## src/rtl/reg_cmd_pkg.sv

```systemverilog
// Shared opcodes, FSM state encoding and read timeout for the register command controller.
package reg_cmd_pkg;

   localparam logic [7:0] CMD_WR     = 8'hAA;
   localparam logic [7:0] CMD_RD     = 8'hBB;
   localparam int         RD_TIMEOUT = 4;

   typedef enum logic [2:0] {
      IDLE    = 3'd0,
      WR_ADDR = 3'd1,
      WR_DATA = 3'd2,
      RD_ADDR = 3'd3,
      RD_WAIT = 3'd4,
      TX_SEND = 3'd5
   } state_t;

endpackage

```

## src/rtl/reg_cmd_ctrl.sv

```systemverilog
// Decodes serial byte frames (AA addr data / BB addr) into register-file writes and reads,
// returning read data to the transmitter and flagging malformed or unexpected bytes.
module reg_cmd_ctrl
   import reg_cmd_pkg::*;
#(
   parameter int dataWidth = 8,
   parameter int addrWidth = 4
) (
   input  logic                 clk,
   input  logic                 rst,
   input  logic [dataWidth-1:0] rx_data,
   input  logic                 rx_valid,
   input  logic [dataWidth-1:0] rf_rdData,
   input  logic                 rf_rdData_valid,
   input  logic                 tx_busy,
   output logic [dataWidth-1:0] rf_wrData,
   output logic [addrWidth-1:0] rf_addr,
   output logic                 rf_wrEn,
   output logic                 rf_rdEn,
   output logic [dataWidth-1:0] tx_data,
   output logic                 tx_valid,
   output logic                 cmd_err,
   output logic                 busy
);

   localparam logic [dataWidth-1:0] ADDR_MASK    = {dataWidth{1'b1}} << addrWidth;
   localparam logic [2:0]           TIMEOUT_LAST = 3'(RD_TIMEOUT - 1);

   state_t     state;
   logic [2:0] wait_cnt;
   logic       addr_legal;

   // An address byte is only usable if nothing is set above the register address range.
   assign addr_legal = (rx_data & ADDR_MASK) == '0;
   assign busy       = (state != IDLE);

   // Strobes default low every cycle so each one is a single-cycle pulse; data outputs
   // only change when a frame loads them, so they hold between commands.
   always_ff @(posedge clk) begin
      if (rst) begin
         state     <= IDLE;
         wait_cnt  <= '0;
         rf_addr   <= '0;
         rf_wrData <= '0;
         tx_data   <= '0;
         rf_wrEn   <= 1'b0;
         rf_rdEn   <= 1'b0;
         tx_valid  <= 1'b0;
         cmd_err   <= 1'b0;
      end else begin
         rf_wrEn  <= 1'b0;
         rf_rdEn  <= 1'b0;
         tx_valid <= 1'b0;
         cmd_err  <= 1'b0;
         case (state)
            IDLE: begin
               if (rx_valid) begin
                  if (rx_data == dataWidth'(CMD_WR)) begin
                     state <= WR_ADDR;
                  end else if (rx_data == dataWidth'(CMD_RD)) begin
                     state <= RD_ADDR;
                  end else begin
                     cmd_err <= 1'b1;
                  end
               end
            end
            WR_ADDR: begin
               if (rx_valid) begin
                  if (addr_legal) begin
                     rf_addr <= rx_data[addrWidth-1:0];
                     state   <= WR_DATA;
                  end else begin
                     cmd_err <= 1'b1;
                     state   <= IDLE;
                  end
               end
            end
            WR_DATA: begin
               if (rx_valid) begin
                  rf_wrData <= rx_data;
                  rf_wrEn   <= 1'b1;
                  state     <= IDLE;
               end
            end
            RD_ADDR: begin
               if (rx_valid) begin
                  if (addr_legal) begin
                     rf_addr  <= rx_data[addrWidth-1:0];
                     rf_rdEn  <= 1'b1;
                     wait_cnt <= '0;
                     state    <= RD_WAIT;
                  end else begin
                     cmd_err <= 1'b1;
                     state   <= IDLE;
                  end
               end
            end
            RD_WAIT: begin
               if (rx_valid) begin
                  cmd_err <= 1'b1;
               end
               // Read data wins over the timeout if both land on the final wait cycle.
               if (rf_rdData_valid) begin
                  tx_data <= rf_rdData;
                  state   <= TX_SEND;
               end else if (wait_cnt == TIMEOUT_LAST) begin
                  cmd_err <= 1'b1;
                  state   <= IDLE;
               end else begin
                  wait_cnt <= wait_cnt + 3'd1;
               end
            end
            TX_SEND: begin
               if (rx_valid) begin
                  cmd_err <= 1'b1;
               end
               if (!tx_busy) begin
                  tx_valid <= 1'b1;
                  state    <= IDLE;
               end
            end
            default: state <= IDLE;
         endcase
      end
   end

endmodule

```

## config.mk

```make
export PLATFORM = asap7
export DESIGN_NAME = reg_cmd_ctrl
export DESIGN_NICKNAME = d
export VERILOG_FILES = /design/src/rtl/reg_cmd_pkg.sv /design/src/rtl/reg_cmd_ctrl.sv
export SDC_FILE = /design/constraint.sdc
export NUM_CORES = 1
export LEC_CHECK = 0
export BUFFER_PORTS_ARGS = -buffer_cell BUFx4_ASAP7_75t_R
export CORE_ASPECT_RATIO = 1.25
export CORE_UTILIZATION = 52
export CORNER = TC
export DETAILED_ROUTE_END_ITERATION = 10
export PLACE_DENSITY = 0.92
export REMOVE_ABC_BUFFERS = 1
export SYNTH_ARGS = -nofsm -noshare
export SYNTH_HDL_FRONTEND = slang
export SYNTH_SLANG_ARGS = --single-unit
```

## constraint.sdc

```tcl
# times in ps, capacitances in fF
create_clock -name clk -period 290 [get_ports clk]
set_clock_uncertainty 20 [all_clocks]
set_input_delay 43.5 -clock clk [delete_from_list [all_inputs] [get_ports clk]]
set_output_delay 43.5 -clock clk [all_outputs]
set_load 1 [all_outputs]
```

# [Yosys cells after proc, flatten, opt, wreduce, memory -nomap -nowiden]
# Index checks and enable logic that the tools add are counted.
[word_totals] regBits=30 input_bits=21 output_inout_bits=25 wordCells=73
[op_classes] addsub=1 eq_ne=18 muxes=28 bitwise=4 reduce_logical=13
[ops] op="$mux 3" count=14
[ops] op="$pmux 3 s6" count=1
[ops] op="$eq 8x8->1 const B" count=2
[ops] op="$ne 2x2->1 const B" count=8
[ops] op="$mux 1" count=10
[ops] op="$eq 3x2->1 const B" count=3
[ops] op="$logic_not 8->1" count=1
[ops] op="$reduce_and 7->1" count=1
[ops] op="$eq 3x3->1 const B" count=2
[ops] op="$ne 3x3->1 const B" count=2
[ops] op="$pmux 3 s2" count=1
[ops] op="$reduce_or 2->1" count=3
[ops] op="$reduce_and 5->1" count=1
[ops] op="$not 1->1" count=4
[ops] op="$pmux 1 s4" count=1
[ops] op="$reduce_and 2->1" count=2
[ops] op="$add 3x1->3 const B" count=1
[ops] op="$eq 3x1->1 const B" count=1
[ops] op="$logic_not 3->1" count=1
[ops] op="$reduce_and 3->1" count=1
[ops] op="$reduce_bool 3->1" count=1
[ops] op="$reduce_or 3->1" count=1
[ops] op="$mux 2" count=1
[ops] op="$reduce_bool 2->1" count=1

# [Longest topological paths before layout]
# Gate-level depths: netlist (run 1).
[logic_depth] ltp_word=5 depth_mapped=7 mapped_depth_nobuf=5

# [Worst setup path before layout (run 1)]
# Ideal clock, no wire load.
[synth_path] path_kind="flip-flop to flip-flop" from="register state[2]" to="register wait_cnt[1]" setup_ps=17.7 arrival_ps=232.1 t_required_ps=252.3 slack_ps=20.2 path_stages_with_launch=8 n_path_buf=2 synth_period_minus_slack_ps=269.8 cell_sequence="DFFHQNx1 BUFx4f INVx1 OR4x1 BUFx6f OAI22x1 AND4x1 OA21x2"
[synth_via] elab_chain_cells=3 elab_cells_between_ends=9 cone_classes="6 x eq/ne; 1 x mux; 2 x reduce/logical"
[synth_rtl] item="start, declared" line="reg_cmd_ctrl.sv:29" source="state_t state;"
[synth_rtl] item="start signal, assigned" line="reg_cmd_ctrl.sv:41" source="state <= IDLE;"
[synth_rtl] item="start signal, assigned" line="reg_cmd_ctrl.sv:59" source="state <= WR_ADDR;"
[synth_rtl] item="start signal, assigned" line="reg_cmd_ctrl.sv:61" source="state <= RD_ADDR;"
[synth_rtl] item="$eq 3x3->1 or $eq 3x2->1 (tied branches)" line="reg_cmd_ctrl.sv:55" source="case (state)"
[synth_rtl] item="$ne 2x2->1 (no source line) or $reduce_bool 2->1 (tied branches)"
[synth_rtl] item="$reduce_and 5->1 (no source line)"
[synth_rtl] item="end signal, assigned" line="reg_cmd_ctrl.sv:110" source="wait_cnt <= wait_cnt + 3'd1;"
[synth_rtl] item="end, declared" line="reg_cmd_ctrl.sv:30" source="logic [2:0] wait_cnt;"
# Several ways; a longest one is shown, not always the timed one.
# A chain may end at the register's enable or synchronous reset.

# [Worst setup path after layout (run 1)]
[layout_path] from="register state[2]" to="output busy"
[layout_via] elab_chain_cells=1
[layout_rtl] item="$reduce_bool 3->1" line="reg_cmd_ctrl.sv:35" source="assign busy = (state != IDLE);"
[layout_rtl] item="end, declared" line="reg_cmd_ctrl.sv:23" source="output logic busy"
# No other way between the ends.

==> key figures, run 1 <==
Global routing
  • Largest net degree at the start of global routing: 23
  • First-pass GRT wire length: 663 um
  • Vias in the first global route: between 1,500 and 2,000
  • Total congestion overflow: 0
  • Global-route usage over all layers: 0.0750

Floorplanning
  • Num rows: 25
  • I/O pin total: 46
  • Die height: 9.06 um
  • Core area: around 38 um^2
  • Die span in x: 7.65 um
  • Die area: 69.3 um^2
  • Initial Util: 0.547

Worst setup path
  • End point of the critical path: busy
  • Element type at the critical path end: output port
  • Crit path required time: 227 ps
  • Flop-to-flop setup slack: 27 ps
  • Start of the worst register-to-register path: state[2]
  • Crit path arrival time: 214 ps
  • Worst-path fanout max: 5
  • Kind of start point of the critical path: flop
  • Worst r2r path cells: 5
  • Worst reg2reg path endpoint: state[2]
  • Crit path launch: state[2]
  • Crit Path Class: reg -> out

Power
  • Sequential Power Share: 0.468
  • Switching share of power: 0.271
  • Net switching power: 80.3 uW
  • Comb pwr share: 0.254
  • P_leak: 0.0272 uW
  • Clock power frac: 0.279
  • PD cells: 10,900 mW/mm^2
  • Worst vdd ir: approximately 5600 uV
  • Int Power: 216 uW

Clock network
  • Clk slew on worst S/H paths: 27 ps
  • CTS tree: built
  • Clk buf depth: 2
  • H-Tree Depth: 2
  • Worst skew pair latency: 50 ps
  • TritonCTS buffer count: 5
  • Root buffer cell: BUFx2
  • TritonCTS sink count: 30

Synthesis
  • Yosys cell types: 26
  • Cell area after synthesis: 20.7 um^2
  • Syn Area/Cell: about 0.13 um^2
  • Post-synthesis register bit count: 30
  • Register area share after synthesis: 0.422
  • Warnings from Yosys: 1
  • Cells after synthesis: between 150 and 200

Run
  • Number of max-cap violations: 0

Final layout
  • Final std cells w/o fill: 266
  • Antenna fix cells: 0
  • Share of layout cells above drive strength 1: 0.449
  • Post-layout net count: 236
  • Fillers: 200
  • Area growth syn-to-layout: 31.6%

Drt
  • DR iter-0 viols: 35
  • Drt first pass iters: 3
  • DR vias: approximately 1,600
  • Detail Route Antenna Nets: 0
  • DRC violations left: 0
  • Routed wire per std cell: about 1.5 um
  • DRT Wirelength: about 390 um
  • Via density: 5.92

STA
  • Final Hold Viols: 0
  • Worst hold slack: approximately 2.6 ps
  • # setup viols final: 0
  • Final Cycle Share: 0.956
  • RSZ-0062 raised after global routing: no
  • Fin crit period: ~280 ps
  • Slew Limit Headroom: 0.631
  • Slew @ Worst Pin: approximately 120 ps
  • FMAX: between 3000 and 4000 MHz
  • Fin. max-slew vios: 0

Place
  • RD Place Congestion: 0.488
  • Final HPWL DP: 304 um
  • Dpl cells: about 260
  • Buffers on Ports: 45

Run status
  • Status: complete, no violations

Worst hold path
  • Hold Path Stages: 3
  • Hold Path Class: in -> reg
-- final cells by class --
class,instances,area (um^2),area share
inverters,36,1.59,0.0582
well taps,50,1.46,0.0534
flip-flops and latches,30,8.75,0.320
multi-input cells,87,9.30,0.341
clock buffers,8,0.758,0.0278
repair buffers,55,5.45,0.200
-- what timing repair did --
item                                   4_1_cts  5_1_grt
setup endpoints to repair                    0        1
hold buffers                                 1        0
endpoints found under the hold margin        6        0
setup buffers                                0        1
resized for setup                            0        0
-- cell usage after synthesis --
cell	instances	area (um^2)
NAND3x1	2	0.321
OAI22x1	1	0.146
OR4x2	1	0.117
NOR3x1	1	0.160
BUFx4f	2	0.233
OA211x2	25	2.92
AOI21x1	2	0.233
BUFx6f	3	0.437
AOI211x1	4	0.700
AND3x1	3	0.262
NAND2x1	17	1.49
AO21x1	10	0.875
OR5x1	1	0.117
INVx1	35	1.53
INVx2	1	0.0583
OR4x1	4	0.408
OA21x2	3	0.306
BUFx2	6	0.437
AND5x1	1	0.117
OR3x1	3	0.262
XNOR2x2	1	0.160
NOR2x1	4	0.350
AND4x1	1	0.102
DFFHQNx1	30	8.75
OR2x2	1	0.0875
AND2x2	2	0.175
-- per-stage QoR --
step                power [uW]   util  setup TNS, ps  cell area (um^2)  setup slack (ps)
global placement           218  0.696              0              26.4              19.2
floorplan                  188      -          -27.9              19.6             -18.3
global route               305  0.720              0              27.3              3.52
CTS                        298  0.718              0              27.2              4.63
finish                     297  0.720              0              27.3              12.7
detailed placement         219  0.696              0              26.4              17.5
-- routing by layer --
layer / GRT usage / vias up / wire [um]
M7: 0 / - / 0
M6: 0 / 0 / 0
M5: 0.0353 / 0 / 19
M4: 0.0310 / 27 / 37
M3: 0.153 / 88 / 196
M2: 0.146 / 812 / 139
M1: - / 648 / -
-- worst max-delay path, stage by stage, from the launching register on --
cell and delay (ps):
DFFHQNx1 70, BUFx3 32, NAND3x1 28, BUFx4 34
-- cells in the final DEF (no fill, tap or decap), drive strengths merged, types with 4 or more instances in the layout --
master  count
OR4         5
AOI211      4
NOR2        4
OA211      25
AO21       10
DFFHQN     30
INV        36
NAND2      17
BUF        63
-- registers in the layout, indices dropped and copies added, names as in the netlist --
name and count:
rf_wrData 8, tx_data 8, rf_addr 4, state 3, wait_cnt 3, cmd_err 1, rf_rdEn 1, rf_wrEn 1
tx_valid 1
-- worst min path at each step --
stage | start | endpoint | slack [ps]
2_1_floorplan | rst | state[0] | 19
3_3_place_gp | wait_cnt[2] | wait_cnt[2] | 34
3_5_place_dp | wait_cnt[2] | wait_cnt[2] | 34
4_1_cts | tx_busy | tx_valid | 2
5_1_grt | tx_busy | tx_valid | 0.7
6_report | tx_busy | tx_valid | 3
-- logic make-up after synthesis --
group                  share of synthesized area
buffers and inverters                      0.130
AO/OA/AOI/OAI                              0.249
AND/OR/NAND/NOR                            0.191
flip-flops                                 0.422
XOR/XNOR                                 0.00773
-- power groups by stage --
| stage | registers, uW | logic [uW] | clock network [uW] |
|---|---|---|---|
| finish | 139 | 75.3 | 82.7 |
| global route | 139 | 78.9 | 87.0 |
| CTS | 139 | 75.1 | 83.6 |
| detailed placement | 144 | 74.6 | 0 |
| global placement | 144 | 73.9 | 0 |
| floorplan | 148 | 40.7 | 0 |
(Power assumes the default switching activity.)
==> inputs of run 2 (changes only) <==
--- a/config.mk
+++ b/config.mk
@@ -5,12 +5,13 @@
 export SDC_FILE = /design/constraint.sdc
 export NUM_CORES = 1
 export LEC_CHECK = 0
+export ABC_AREA = 1
 export BUFFER_PORTS_ARGS = -buffer_cell BUFx4_ASAP7_75t_R
 export CORE_ASPECT_RATIO = 1.25
-export CORE_UTILIZATION = 52
+export CORE_UTILIZATION = 54
 export CORNER = TC
 export DETAILED_ROUTE_END_ITERATION = 10
-export PLACE_DENSITY = 0.92
+export PLACE_DENSITY = 0.93
 export REMOVE_ABC_BUFFERS = 1
 export SYNTH_ARGS = -nofsm -noshare
 export SYNTH_HDL_FRONTEND = slang
==> key figures, run 2 <==
Run status
  • Status: complete, no violations

Drt
  • Detail Route Antenna Nets: 0
  • DR top layer: M5
  • Wire length on M3: 215 um
  • DRC violations left: 0
  • M4 wire len: ~36 um
  • M2 Wirelength: approximately 140 um
  • DR iter-0 viols: 27
  • Drt first pass iters: 2
  • Routed wire per std cell: ~1.3 um
  • Via density: approximately 5.6
  • DR vias: 1,714
  • DRT Wirelength: 412 um

STA
  • # setup viols final: 0
  • Fin. max-slew vios: 0
  • Final Hold Viols: 0
  • RSZ-0062 raised after global routing: no
  • Slew Limit Headroom: 0.650
  • FMAX: 3690 MHz
  • Setup TNS: 0 ps
  • Final Cycle Share: 0.935
  • Fin crit period: 271 ps
  • Slew @ Worst Pin: 112 ps

Synthesis
  • Cell area after synthesis: approximately 24 um^2
  • Main synth FF type: DFFHQNx1
  • Synth top cells by count: INVx1 (38), NAND2x1 (36), DFFHQNx1 (30), NOR2x1 (21), OA211x2 (17)
  • Cells after synthesis: 198
  • Yosys top cell by area: DFFHQNx1
  • Yosys cell types: 22
  • Post-synthesis compound-gate area fraction: 0.229
  • Post-synthesis register bit count: 30
  • Asr flop ratio synth: 0
  • Register area share after synthesis: 0.372
  • Combinational family with the most area after synthesis: simple AND/OR/NAND/NOR gates
  • Share of the synthesized area in the top cell type: 0.372
  • Most common cell in the synthesized netlist: INVx1
  • Area share of fa/ha/maj cells after synthesis: 0
  • Xor and xnor area share after synthesis: 0
  • Post-synthesis simple-gate area fraction: 0.292
  • Synth top area cells: DFFHQNx1 (37%), NAND2x1 (13%), OA211x2 (8.4%)
  • Warnings from Yosys: 1
  • Syn Area/Cell: 0.119 um^2

Final layout
  • Antenna fix cells: 0
  • Fillers: 222
  • Post-layout net count: 272
  • Most frequent cells in the layout: BUFx4 (45), INVx1 (38), NAND2x1 (36), DFFHQNx1 (28), NOR2x1 (21)
  • Post-layout instance area: 30.4 um^2
  • Area growth syn-to-layout: 29.2%
  • Commonest non-fill, non-tap cell in the layout: BUFx4
  • FF+latch area: between 8 and 9 um^2
  • Multi-input gate area: 12.3 um^2
  • Top Registers: rf_wrData: 8 flops, tx_data: 8 flops, rf_addr: 4 flops
  • Share of layout cells above drive strength 1: 0.377

Clock network
  • TritonCTS sink count: 30
  • H-Tree Depth: 2
  • TritonCTS buffer count: 5
  • Root buffer cell: BUFx2
  • CTS tree: built
  • Clk buf depth: 2
  • Clk slew on worst S/H paths: around 30 ps
  • Worst skew pair latency: around 50 ps

Floorplanning
  • Num rows: 27
  • Die height: 9.38 um
  • Die area: between 70 and 80 um^2
  • Die span in x: ~7.9 um
  • Core area: 42.5 um^2
  • I/O pin total: 46
  • Initial Util: 0.554

Worst setup path
  • Crit Path Class: reg -> out
  • Crit path required time: approximately 230 ps
  • Kind of start point of the critical path: flop
  • Element type at the critical path end: output port
  • Worst-path fanout max: 4
  • Crit path arrival time: 208 ps

Worst hold path
  • Hold Path Class: in -> reg

Global routing
  • Total congestion overflow: 0
  • First-pass GRT wire length: 700 um
  • Global-route usage over all layers: 0.0745
  • Vias in the first global route: 1,735
  • Largest net degree at the start of global routing: 19

Place
  • RD Place Congestion: 0.537
  • Final HPWL DP: 324 um
  • Dpl cell area: approximately 29 um^2
  • Buffers on Ports: 45

Run
  • Number of max-cap violations: 0

Power
  • Worst vdd ir: 3710 uV
  • P_leak: 0.0307 uW
  • PD cells: 8770 mW/mm^2
-- run 2: cell count changes in the layout (fill, tap and decap cells not counted), moves of 4 or more --
cell | before | now
NAND2x1 | 17 | 36
OA211x2 | 25 | 17
OR4x1 | 4 | 0
OAI21x1 | 0 | 9
AOI21x1 | 2 | 10
AO21x1 | 10 | 3
NOR2x1 | 4 | 21
-- run 2: final timing paths --
kind	from	to	slack, ps	cells past startpoint
max	state[1]	busy	19	4
min	rx_data[1]	rf_addr[1]	3	2
min reg2reg	rf_addr[0]	rf_addr[0]	48	2
max reg2reg	state[2]	wait_cnt[1]	27	7
-- run 2: routing by layer --
metal  vias to the layer above  GRT usage
M1                         728          -
M2                         880      0.131
M3                          72      0.162
M4                          34     0.0392
M5                           0     0.0286
M6                           0          0
M7                           -          0
-- run 2: critical path, stage by stage (launching register included) --
cell and delay, ps:
DFFHQNx2 65, INVx1 22, NOR2x1 24, INVx2 18, BUFx4 28
-- run 2: what timing repair did --
item                       4_1_cts  5_1_grt
resized for setup                2        0
setup buffers                    3        0
hold endpoints to repair         2        1
setup endpoints to repair        1        0
hold buffers                     1        1
-- run 2: per-stage QoR --
| stage | cells | total power, uW | setup slack [ps] | util | hold slack [ps] |
|---|---|---|---|---|---|
| finish | 306 | 267 | 18.8 | 0.715 | 2.69 |
| global route | 306 | 274 | 8.30 | 0.715 | 0.108 |
| CTS | 305 | 268 | 16.6 | 0.714 | 1.30 |
| detailed placement | 293 | 187 | 22.4 | 0.687 | 49.0 |
| global placement | 293 | 187 | 28.5 | 0.687 | 48.7 |
| floorplan | 191 | 166 | 24.6 | - | 18.2 |
-- run 2: kinds of logic after synthesis --
kind of cell	after synthesis
buf+inv	47
simple gates	74
flops	30
compound gates	47
-- run 2: cell type report --
type | count | area share
sequential | 30 | 0.289
inverter | 40 | 0.0585
timing repair buffer | 53 | 0.173
tap | 54 | 0.0518
clock buffer | 8 | 0.0249
multi-input combinational | 121 | 0.403
-- run 2: power breakdown --
part / total [uW] / internal, uW / switching, uW
sequential: 130 / 128 / 2.05
combinational: 53.5 / 25.7 / 27.7
clock: 83.6 / 41.5 / 42.1
==> inputs of run 3 (changes only) <==
--- a/config.mk
+++ b/config.mk
@@ -8,10 +8,10 @@
 export ABC_AREA = 1
 export BUFFER_PORTS_ARGS = -buffer_cell BUFx4_ASAP7_75t_R
 export CORE_ASPECT_RATIO = 1.25
-export CORE_UTILIZATION = 54
+export CORE_UTILIZATION = 25
 export CORNER = TC
 export DETAILED_ROUTE_END_ITERATION = 10
-export PLACE_DENSITY = 0.93
+export PLACE_DENSITY = 0.57
 export REMOVE_ABC_BUFFERS = 1
 export SYNTH_ARGS = -nofsm -noshare
 export SYNTH_HDL_FRONTEND = slang
==> key figures, run 3 (synthesis gave the netlist of run 2 again) <==
Run status
  • Status: complete, no violations

Clock network
  • TritonCTS sink count: 30
  • Clk buf depth: 2
  • CTS tree: built
  • TritonCTS buffer count: 5
  • Root buffer cell: BUFx2
  • Worst skew pair latency: 50 ps
  • Clk slew on worst S/H paths: 30 ps
  • H-Tree Depth: 2

Final layout
  • Share of layout cells above drive strength 1: 0.387
  • Post-layout net count: 276
  • Top Registers: rf_wrData: 8 flops, tx_data: 8 flops, rf_addr: 4 flops
  • Antenna fix cells: 0
  • FF+latch area: 8.78 um^2
  • Most frequent cells in the layout: BUFx4 (45), INVx1 (38), NAND2x1 (36), DFFHQNx1 (28), NOR2x1 (21)
  • Final std cells w/o fill: 334
  • Area growth syn-to-layout: 32.9%
  • Fillers: 467
  • Commonest non-fill, non-tap cell in the layout: BUFx4
  • Multi-input gate area: around 12 um^2

Worst setup path
  • Crit Path Class: reg -> out
  • Flop-to-flop setup slack: 25 ps
  • Element type at the critical path end: output port
  • Crit path arrival time: 211 ps
  • Crit path required time: 227 ps
  • Worst-path fanout max: 4
  • Kind of start point of the critical path: flop

Global routing
  • Largest net degree at the start of global routing: 19
  • Global-route usage over all layers: 0.0424
  • Vias in the first global route: 1,713
  • Total congestion overflow: 0
  • First-pass GRT wire length: 745 um

Drt
  • Via density: just over 5
  • DRC violations left: 0
  • DRT Wirelength: 457 um
  • DR vias: 1,714
  • DR iter-0 viols: 11
  • M2 Wirelength: 178 um
  • M4 wire len: between 30 and 40 um
  • Detail Route Antenna Nets: 0
  • Routed wire per std cell: 1.37 um
  • Drt first pass iters: 3
  • Wire length on M3: 217 um

STA
  • Slew Limit Headroom: 0.650
  • Fin crit period: 274 ps
  • FMAX: 3650 MHz
  • Final Hold Viols: 0
  • Final Cycle Share: 0.946
  • # setup viols final: 0
  • RSZ-0062 raised after global routing: no
  • Fin. max-slew vios: 0
  • Slew @ Worst Pin: 112 ps
  • Setup TNS: 0 ps
  • Final worst setup slack: 15.7 ps

Place
  • Buffers on Ports: 45
  • Dpl cells: approximately 320
  • RD Place Congestion: 0.553
  • Final HPWL DP: 355 um
  • DP Worst Slack: 24.6 ps

Power
  • Sequential Power Share: 0.512
  • Comb pwr share: 0.217
  • Worst vdd ir: between 1500 and 2000 uV
  • Net switching power: ~74 uW
  • Switching share of power: 0.290
  • P_leak: 0.0309 uW
  • Clock power frac: 0.271
  • Int Power: 180 uW
  • PD cells: 8110 mW/mm^2

Floorplanning
  • I/O pin total: 46
  • Die area: 137 um^2
  • Num rows: 39
  • Core area: 91.0 um^2
  • Initial Util: 0.259
  • Die span in x: 10.7 um
  • Die height: between 10 and 15 um

Worst hold path
  • Hold Path Class: in -> reg

Run
  • Number of max-cap violations: 0
-- run 3: power groups by stage --
stage               Sequential (uW)  Combinational [uW]  Clock, uW
floorplan                       136                30.0          0
CTS                             130                54.7       70.7
global placement                136                51.3          0
global route                    130                57.9       74.6
finish                          130                55.1       68.8
detailed placement              136                51.5          0
-- run 3: worst max-delay path: stages, from the launching register on --
cell and delay (ps):
DFFHQNx2 66, INVx1 23, NOR2x1 24, INVx2 19
BUFx4 28
-- run 3: layout make-up --
| type | instances | area share |
|---|---|---|
| clock buffers | 7 | 0.0163 |
| clock inverters | 1 | 0.00233 |
| inverters | 40 | 0.0568 |
| multi-input cells | 121 | 0.392 |
| flip-flops and latches | 30 | 0.281 |
| well taps | 78 | 0.0727 |
| repair buffers | 57 | 0.179 |
-- run 3: final timing paths --
path,from,endpoint,depth (start not counted)
setup reg to reg,state[1],state[2],7
hold / removal,rx_valid,cmd_err,3
setup / recovery,state[1],busy,4
hold reg to reg,rf_addr[0],rf_addr[0],2
-- run 3: what timing repair did --
action | in CTS | in global routing
setup endpoints to repair | 1 | 0
resized for setup | 2 | 0
setup buffers | 3 | 0
endpoints found under the hold margin | 3 | 4
hold buffers | 2 | 4
-- run 3: metal layers --
layer,GRT usage,part of all wire
M6,0,0
M5,0.0197,0.055
M3,0.0832,0.47
M7,0,0
M2,0.0836,0.39
M4,0.0216,0.079
-- run 3: per-stage QoR --
stage | total power, uW | hold slack [ps] | area [um^2] | utilization
floorplan | 166 | 18.2 | 22.8 | -
global placement | 188 | 48.9 | 30.0 | 0.329
detailed placement | 188 | 49.0 | 30.0 | 0.329
CTS | 255 | 0.873 | 31.0 | 0.341
global route | 262 | 2.68 | 31.3 | 0.344
finish | 254 | 7.49 | 31.3 | 0.344
